## src/rtl/cpu_branch_resolver.sv

```systemverilog
// Branch/jump resolver: registers one control-transfer op, evaluates it, and
// reports direction/next PC, flushing and redirecting fetch on a mispredict.

module cpu_branch_tester #(
   parameter int unsigned XLEN = 32
) (
   input  logic [2:0]      funct3,
   input  logic [XLEN-1:0] a,
   input  logic [XLEN-1:0] b,
   output logic            cond_c
);
   // Unmapped condition codes never take the branch
   always_comb begin
      cond_c = 1'b0;
      case (funct3)
         3'b000:  cond_c = (a == b);
         3'b001:  cond_c = (a != b);
         3'b100:  cond_c = ($signed(a) <  $signed(b));
         3'b101:  cond_c = ($signed(a) >= $signed(b));
         3'b110:  cond_c = (a <  b);
         3'b111:  cond_c = (a >= b);
         default: cond_c = 1'b0;
      endcase
   end
endmodule

module cpu_branch_resolver #(
   parameter int unsigned XLEN        = 32,
   parameter int unsigned CNT_W       = 16,
   parameter bit          ALIGN_CHECK = 1'b1
) (
   input  logic             clk,
   input  logic             rst_n,
   input  logic             req_valid,
   output logic             req_ready,
   input  logic [2:0]       funct3,
   input  logic             is_jal,
   input  logic             is_jalr,
   input  logic [XLEN-1:0]  operand_a,
   input  logic [XLEN-1:0]  operand_b,
   input  logic [XLEN-1:0]  pc,
   input  logic [XLEN-1:0]  imm,
   input  logic             predicted_taken,
   output logic             done,
   output logic             taken,
   output logic [XLEN-1:0]  next_pc,
   output logic             flush,
   output logic             redirect_valid,
   output logic [XLEN-1:0]  redirect_pc,
   input  logic             redirect_ack,
   output logic             misalign,
   output logic [CNT_W-1:0] mispredict_count
);
   typedef enum logic [1:0] {IDLE, EVAL, REDIRECT} state_t;

   localparam logic [CNT_W-1:0] CNT_MAX = '1;

   state_t            state, state_nx;
   logic [2:0]        funct3_q;
   logic              jal_q, jalr_q, pred_q;
   logic [XLEN-1:0]   a_q, b_q, pc_q, imm_q;

   logic              capture;
   logic              cond_c;
   logic              br_taken;
   logic              misal;
   logic [XLEN-1:0]   sum_a, sum_pc, target, res_pc;

   logic              done_nx, taken_nx, flush_nx, misalign_nx, redirect_valid_nx, req_ready_nx;
   logic [XLEN-1:0]   next_pc_nx, redirect_pc_nx;
   logic [CNT_W-1:0]  cnt_nx;

   cpu_branch_tester #(.XLEN(XLEN)) u_tester (
      .funct3 (funct3_q),
      .a      (a_q),
      .b      (b_q),
      .cond_c (cond_c)
   );

   // Resolution datapath on the registered operands; jalr wins over jal
   always_comb begin
      sum_a    = a_q + imm_q;
      sum_pc   = pc_q + imm_q;
      target   = jalr_q ? (sum_a & ~XLEN'(1)) : sum_pc;
      br_taken = jal_q | jalr_q | cond_c;
      res_pc   = br_taken ? target : (pc_q + XLEN'(4));
      misal    = ALIGN_CHECK && br_taken && (target[1:0] != 2'b00);
   end

   always_comb begin
      state_nx          = state;
      capture           = 1'b0;
      done_nx           = 1'b0;
      flush_nx          = 1'b0;
      misalign_nx       = 1'b0;
      taken_nx          = taken;
      next_pc_nx        = next_pc;
      redirect_valid_nx = redirect_valid;
      redirect_pc_nx    = redirect_pc;
      cnt_nx            = mispredict_count;
      case (state)
         IDLE: begin
            if (req_valid && req_ready) begin
               capture  = 1'b1;
               state_nx = EVAL;
            end
         end
         EVAL: begin
            taken_nx   = br_taken;
            next_pc_nx = res_pc;
            if (misal) begin
               misalign_nx = 1'b1;
               done_nx     = 1'b1;
               state_nx    = IDLE;
            end else if (br_taken == pred_q) begin
               done_nx  = 1'b1;
               state_nx = IDLE;
            end else begin
               flush_nx          = 1'b1;
               cnt_nx            = (mispredict_count == CNT_MAX) ? mispredict_count
                                                                 : mispredict_count + CNT_W'(1);
               redirect_pc_nx    = res_pc;
               redirect_valid_nx = 1'b1;
               state_nx          = REDIRECT;
            end
         end
         REDIRECT: begin
            if (redirect_ack) begin
               done_nx           = 1'b1;
               redirect_valid_nx = 1'b0;
               state_nx          = IDLE;
            end
         end
         default: state_nx = IDLE;
      endcase
      // Hold off acceptance during the retire pulse so done and accept never coincide
      req_ready_nx = (state_nx == IDLE) && !done_nx;
   end

   always_ff @(posedge clk or negedge rst_n) begin
      if (!rst_n) begin
         state            <= IDLE;
         req_ready        <= 1'b1;
         done             <= 1'b0;
         taken            <= 1'b0;
         next_pc          <= '0;
         flush            <= 1'b0;
         misalign         <= 1'b0;
         redirect_valid   <= 1'b0;
         redirect_pc      <= '0;
         mispredict_count <= '0;
         funct3_q         <= '0;
         jal_q            <= 1'b0;
         jalr_q           <= 1'b0;
         pred_q           <= 1'b0;
         a_q              <= '0;
         b_q              <= '0;
         pc_q             <= '0;
         imm_q            <= '0;
      end else begin
         state            <= state_nx;
         req_ready        <= req_ready_nx;
         done             <= done_nx;
         taken            <= taken_nx;
         next_pc          <= next_pc_nx;
         flush            <= flush_nx;
         misalign         <= misalign_nx;
         redirect_valid   <= redirect_valid_nx;
         redirect_pc      <= redirect_pc_nx;
         mispredict_count <= cnt_nx;
         if (capture) begin
            funct3_q <= funct3;
            jal_q    <= is_jal;
            jalr_q   <= is_jalr;
            pred_q   <= predicted_taken;
            a_q      <= operand_a;
            b_q      <= operand_b;
            pc_q     <= pc;
            imm_q    <= imm;
         end
      end
   end
endmodule
```

## config.mk

```make
export PLATFORM = ihp-sg13g2
export DESIGN_NAME = cpu_branch_resolver
export DESIGN_NICKNAME = d
export VERILOG_FILES = /design/src/rtl/cpu_branch_resolver.sv
export SDC_FILE = /design/constraint.sdc
export NUM_CORES = 1
export LEC_CHECK = 0
export BUFFER_PORTS_ARGS = -buffer_cell sg13g2_buf_2
export CAP_MARGIN = 0
export CORE_ASPECT_RATIO = 2
export CORE_MARGIN = 20
export CORE_UTILIZATION = 45
export CTS_BUF_LIST = sg13g2_buf_4
export DETAILED_ROUTE_END_ITERATION = 7
export GPL_TIMING_DRIVEN = 0
export PLACE_DENSITY = 0.68
export RECOVER_POWER = 100
export SLEW_MARGIN = 40
export SYNTH_ARGS = -nofsm -noshare
export SYNTH_HDL_FRONTEND = slang
export SYNTH_SLANG_ARGS = --single-unit
```

## constraint.sdc

```tcl
create_clock -name clk -period 2.3 [get_ports clk]
set_input_delay 0.46 -clock clk [delete_from_list [all_inputs] [get_ports clk]]
set_output_delay 0.46 -clock clk [all_outputs]
set_load 0.02 [all_outputs]
```

==> impl_metrics.tcl, run 1 <==
set metrics [dict create \
    path_class "flip-flop to flip-flop" \
    r2r_cells 25 \
    grt_max_degree 9 \
    relSlewSlack 0.839 \
    yosysUniqueCellTypes 35 \
    min_from "operand_a[18]" \
    nFillCells 3242 \
    synthXorXnorAreaFrac 0.0900 \
    maxCapViolCount 0 \
    fp.coreArea_um2 57000 \
    setup_violations 86 \
    post-route-drc-count 0 \
    die_h_um 380 \
    gr-usage-all-layers 0.115 \
    grt_setup_unrepaired "true" \
    synth-seq-cells 222 \
    dp_hpwl_um 56400 \
    cp-start-kind "flip-flop" \
    grt_pass1_wl_um 101000 \
    dieArea_um2 79700 \
    vias 13800 \
    grt_overflow 0 \
    rows 89 \
    synthSimpleGateAreaFrac 0.192 \
    tightest_slew_ps 404 \
    period_minus_slack_ps 3040 \
    syn_area_per_cell_um2 15.4 \
    antenna_found_initial 0 \
    drive_gt1_frac 0.185 \
    synth_compound_area_frac 0.140 \
    cts.sinks 222 \
    hold_depth 3 \
    syn_inst 1687 \
    syn_nets 1825 \
    n_antenna_cell 0 \
    holdWs_ps 193 \
    grt_pass1_vias 13200 \
    chipWidth_um 210 \
    post-place-cells 2033 \
    critical_path.max_stage_delay_ps 290 \
    ff2ff_setup_slack_ps -740 \
    cp-end-kind "flip-flop" \
    timing.final.crit_share 1.32 \
    max_freq_ghz 0.329 \
    gp_congestion 0.562 \
    timing.rr.start "a_q[26]" \
    via_per_inst 6.36 \
    root_buffer "buf_4" \
    cts.path.max_buffers 3 \
    multi_input_area_um2 13000 \
    ys_warn_count 1 \
    drv_slew 0 \
    numCtsBuffers 45 \
    setup_ws_ps -736 \
    holdBufCountCts 0 \
    fin_cells 2162 \
    fin_util 0.549 \
    start_util 0.456 \
    num_io_pins 224 \
    taps 0 \
    cpMaxStageDelayCell "nor4_2" \
    hold_viol 0 \
    port_buffers 223 \
    finalNetCount 2274 \
    wire_per_inst_um 32.3 \
    cts_tree "done" \
    drt-initial-drc-count 1110 \
    path_clk_slew_ps 50 \
    skew_ps 34.0 \
    synth_seq_area_share 0.419 \
    cp.buffers_inverters 13 \
    crit_path_frequent_cell "buf_1" \
    critPathTopFamily "buffers and inverters" \
    hold_path.class "primary input to flip-flop" \
    min_to "a_q[18]" \
    drv_fanout 0 \
    clk_latency_ps 430 \
    synth_comb_area_leader "simple AND/OR/NAND/NOR gates" \
    ant_nets 0 \
    syn_area_um2 26000 \
    r2r_end "next_pc[30]" \
    outcome "complete, but fails checks" \
    cp_max_fo 8 \
    worstPathRequired_ps 2570 \
    htree_levels 3 \
    synth_mux_area_frac 0.0727 \
    violations "negative setup slack" \
    regArea_um2 10900 \
    final_cell_mix "buf_1, dfrbpq_1, o21ai_1, buf_2, nand2_1" \
    arrival_ps 3300 \
    syn_to_final_growth_pct 20.5 \
    finalWirelength_um 69800 \
    dr.pass1.iters 5 \
    layout_commonest_cell "buf_1" \
]
worst min-delay path: cells and delay by family:
family / cells / cell delay [ps]
compound gates: 1 / 40
simple gates: 1 / 30
buf+inv: 1 / 60
through the flow:
step / worst slack [ps] / setup TNS [ps] / cell area (um^2)
detailed placement: -1290 / -81650 / 28900
finish: -736 / -52370 / 31300
floorplan: -110 / -935 / 26000
global placement: -1260 / -294630 / 28000
CTS: -691 / -46110 / 31100
global route: -839 / -61050 / 31300
final cells by class:
cell class | instances | area share
multi-input combinational | 1209 | 0.416
sequential | 222 | 0.348
timing repair buffer | 412 | 0.129
buffer | 181 | 0.0673
clock buffer | 49 | 0.0227
inverter | 65 | 0.0115
clock inverter | 24 | 0.00522
sequential cells by signal, indices dropped and copies added, names as in the netlist, 2 cells and up:
name / count
next_pc: 32
b_q: 32
imm_q: 32
mispredict_count: 16
pc_q: 32
redirect_pc: 32
state: 2
a_q: 32
funct3_q: 3
synth_stat cells:
cell	n	share of area
mux2_1	103	0.072
buf_2	65	0.023
and4_1	10	0.0056
or3_1	7	0.0034
a221oi_1	34	0.019
a21oi_1	72	0.025
nand2b_1	44	0.015
buf_1	92	0.026
nor4_2	6	0.0050
nand3_1	37	0.013
a21o_1	19	0.0093
nor3_2	1	0.00063
or4_1	2	0.0011
o21ai_1	212	0.074
and3_1	9	0.0044
nor4_1	8	0.0034
nor2_2	3	0.0013
nor2_1	102	0.029
nand3b_1	9	0.0044
xnor2_1	125	0.070
a22oi_1	24	0.010
buf_8	16	0.015
buf_4	18	0.010
dfrbpq_1	222	0.42
nor3_1	44	0.015
and2_1	21	0.0073
xor2_1	36	0.020
nand4_1	26	0.011
nor2b_1	15	0.0052
nand2b_2	1	0.00056
nand2_1	216	0.060
mux2_2	1	0.00077
inv_1	65	0.014
a21oi_2	4	0.0022
or2_1	18	0.0063
what timing repair did:
action | 4_1_cts | 5_1_grt
resized for setup | 120 | 45
pin swaps | 51 | 23
setup endpoints to repair | 86 | 86
setup buffers | 50 | 20
metal layers:
layer / wire (um) / track usage / vias up
Metal5: 2 / 0 / -
Metal4: 6340 / 0.0131 / 2
Metal3: 27600 / 0.158 / 669
Metal2: 35900 / 0.307 / 6292
Metal1: - / - / 6794
cells by family after synthesis:
| logic type | Yosys count |
|---|---|
| xor+xnor | 161 |
| simple gates | 579 |
| buf+inv | 256 |
| compound gates | 365 |
| flops | 222 |
| mux | 104 |
worst max path at each step:
| stage | start | to | slack, ps | cells past startpoint |
|---|---|---|---|---|
| after floorplan | a_q[25] | mispredict_count[10] | -110 | 19 |
| after global placement | rst_n | a_q[8] | -1260 | 1 |
| after detailed placement | a_q[27] | redirect_pc[30] | -1290 | 21 |
| after CTS | a_q[29] | mispredict_count[13] | -690 | 21 |
| after global routing | a_q[28] | next_pc[2] | -840 | 23 |
| final | a_q[26] | next_pc[30] | -740 | 25 |
Power of run 1 is not shown: default switching activity piles up to over one toggle a cycle in this logic, so the estimate is an artifact.
==> inputs of run 2 (changes only) <==
--- a/config.mk
+++ b/config.mk
@@ -15,6 +15,7 @@
 export GPL_TIMING_DRIVEN = 0
 export PLACE_DENSITY = 0.68
 export RECOVER_POWER = 100
+export SETUP_SLACK_MARGIN = 0.5
 export SLEW_MARGIN = 40
 export SYNTH_ARGS = -nofsm -noshare
 export SYNTH_HDL_FRONTEND = slang
==> run 2 against run 1 <==
The run still ends with negative setup slack unresolved. Global-route usage barely moved. Cell count fell by 0.83%. First-iteration DRC count fell by 3.2%. Critical endpoint is now mispredict_count[5]. Highest routed layer unchanged.
==> impl_metrics.tcl, run 2 (synthesized netlist as in run 1, its figures left out) <==
set metrics [dict create \
    outcome "complete, but fails checks" \
    violations "negative setup slack" \
    path_clk_slew_ps 60 \
    antenna_found_initial 0 \
    cp.buffers_inverters 9 \
    tightest_slew_ps 434 \
    drive_gt1_frac 0.201 \
    metal2_length_um 36000 \
    path_class "flip-flop to flip-flop" \
    regArea_um2 10900 \
    cpMaxStageDelayCell "nor4_2" \
    critPathTopFamily "simple AND/OR/NAND/NOR gates" \
    cp.depth 22 \
    post_dp_cell_area_um2 29100 \
    ff2ff_setup_slack_ps -760 \
    dp_hpwl_um 56600 \
    post-place-cells 2035 \
    cp-start-kind "flip-flop" \
    crit_path_frequent_cell "buf_8" \
    clk_latency_ps 440 \
    nFillCells 3265 \
    n_antenna_cell 0 \
    taps 0 \
    holdWs_ps 184 \
    die_h_um 380 \
    path_cells "buf_8, buf_16, xnor2_1, nand4_1, nor4_2, buf_2, nand3_1, buf_4, nor4_2, or4_1, a221oi_1, or3_1, a221oi_1, buf_4, mux2_2, buf_8, a21oi_2, buf_8, buf_16, buf_1, nand2_2, xnor2_1" \
    grt_pass1_wl_um 101000 \
    ant_nets 0 \
    gp_congestion 0.557 \
    numCtsBuffers 44 \
    final_cell_mix "buf_1, buf_2, dfrbpq_1, o21ai_1, nand2_1" \
    vias 13600 \
    grt_max_degree 9 \
    hold_viol 0 \
    dr.pass1.iters 5 \
    cts.sinks 222 \
    period_minus_slack_ps 3060 \
    critical_path.max_stage_delay_ps 280 \
    multi_input_area_um2 13000 \
    layout_commonest_cell "buf_1" \
    r2r_cells 22 \
    arrival_ps 3360 \
    port_buffers 223 \
    cp_max_fo 8 \
    cp-end-kind "flip-flop" \
    gr-usage-all-layers 0.115 \
    relSlewSlack 0.827 \
    fin_cells 2144 \
    max_freq_ghz 0.326 \
    fp.coreArea_um2 57000 \
    timing.rr.start "a_q[27]" \
    post-route-drc-count 0 \
    num_io_pins 224 \
    maxCapViolCount 0 \
    start_util 0.456 \
    r2r_end "mispredict_count[5]" \
    dieArea_um2 79700 \
    finalNetCount 2255 \
    cp-endpoint "mispredict_count[5]" \
    timing.final.crit_share 1.33 \
    grt_pass1_vias 13200 \
    rows 89 \
    dr_wl_metal3_um 27900 \
    skew_ps 28.5 \
    cts_tree "done" \
    wire_per_inst_um 32.4 \
    crit_path_start "a_q[27]" \
    drv_slew 0 \
    syn_to_final_growth_pct 19.8 \
    drv_fanout 0 \
    cts.path.max_buffers 3 \
    finalWirelength_um 69400 \
    hold_path.class "primary input to flip-flop" \
    design_area_um2 31100 \
    via_per_inst 6.34 \
    htree_levels 3 \
    routed-wl-metal4_um 5470 \
    drt-initial-drc-count 1075 \
    chipWidth_um 210 \
    setup_ws_ps -764 \
    grt_setup_unrepaired "true" \
    worstPathRequired_ps 2590 \
    setup_violations 86 \
    grt_overflow 0 \
    root_buffer "buf_4" \
]
-- run 2: what timing repair did --
item / 4_1_cts / 5_1_grt
setup endpoints to repair: 143 / 174
setup buffers: 27 / 9
hold buffers: 0 / 0
cloned: 0 / 0
pin swaps: 41 / 30
resized for setup: 94 / 38
-- run 2: cell type report --
type,count,share of cell area
multi-input combinational,1209,0.419
sequential,222,0.350
timing repair buffer,384,0.120
buffer,191,0.0719
clock buffer,49,0.0229
inverter,65,0.0114
clock inverter,24,0.00531
-- run 2: per-layer routing --
| layer | track usage | vias up | part of all wire |
|---|---|---|---|
| Metal4 | 0.0137 | 8 | 0.079 |
| Metal5 | 0 | - | 0.00049 |
| Metal3 | 0.161 | 569 | 0.40 |
| Metal2 | 0.304 | 6254 | 0.52 |
| Metal1 | - | 6762 | - |
-- run 2: worst min path at each step --
stage | startpoint | to | slack (ps) | cells after the start
final | imm[6] | imm_q[6] | 180 | 3
after global routing | imm[27] | imm_q[27] | 130 | 3
after CTS | imm[6] | imm_q[6] | 160 | 3
after detailed placement | redirect_pc[12] | redirect_pc[12] | 280 | 2
after global placement | next_pc[12] | next_pc[12] | 270 | 2
after floorplan | b_q[10] | b_q[10] | 300 | 2
-- run 2: worst min-delay path: stages --
cell and delay, ps:
buf_2 60, nand2_1 30, o21ai_1 40
-- run 2: per-stage QoR --
step	utilization	setup WS, ps	setup TNS (ps)
after global placement	0.495	-1220	-289370
final	0.546	-764	-50220
after floorplan	-	-109	-932
after CTS	0.544	-773	-53410
after detailed placement	0.511	-1370	-85360
after global routing	0.546	-903	-63390
Power of run 2 is left out for the same reason.
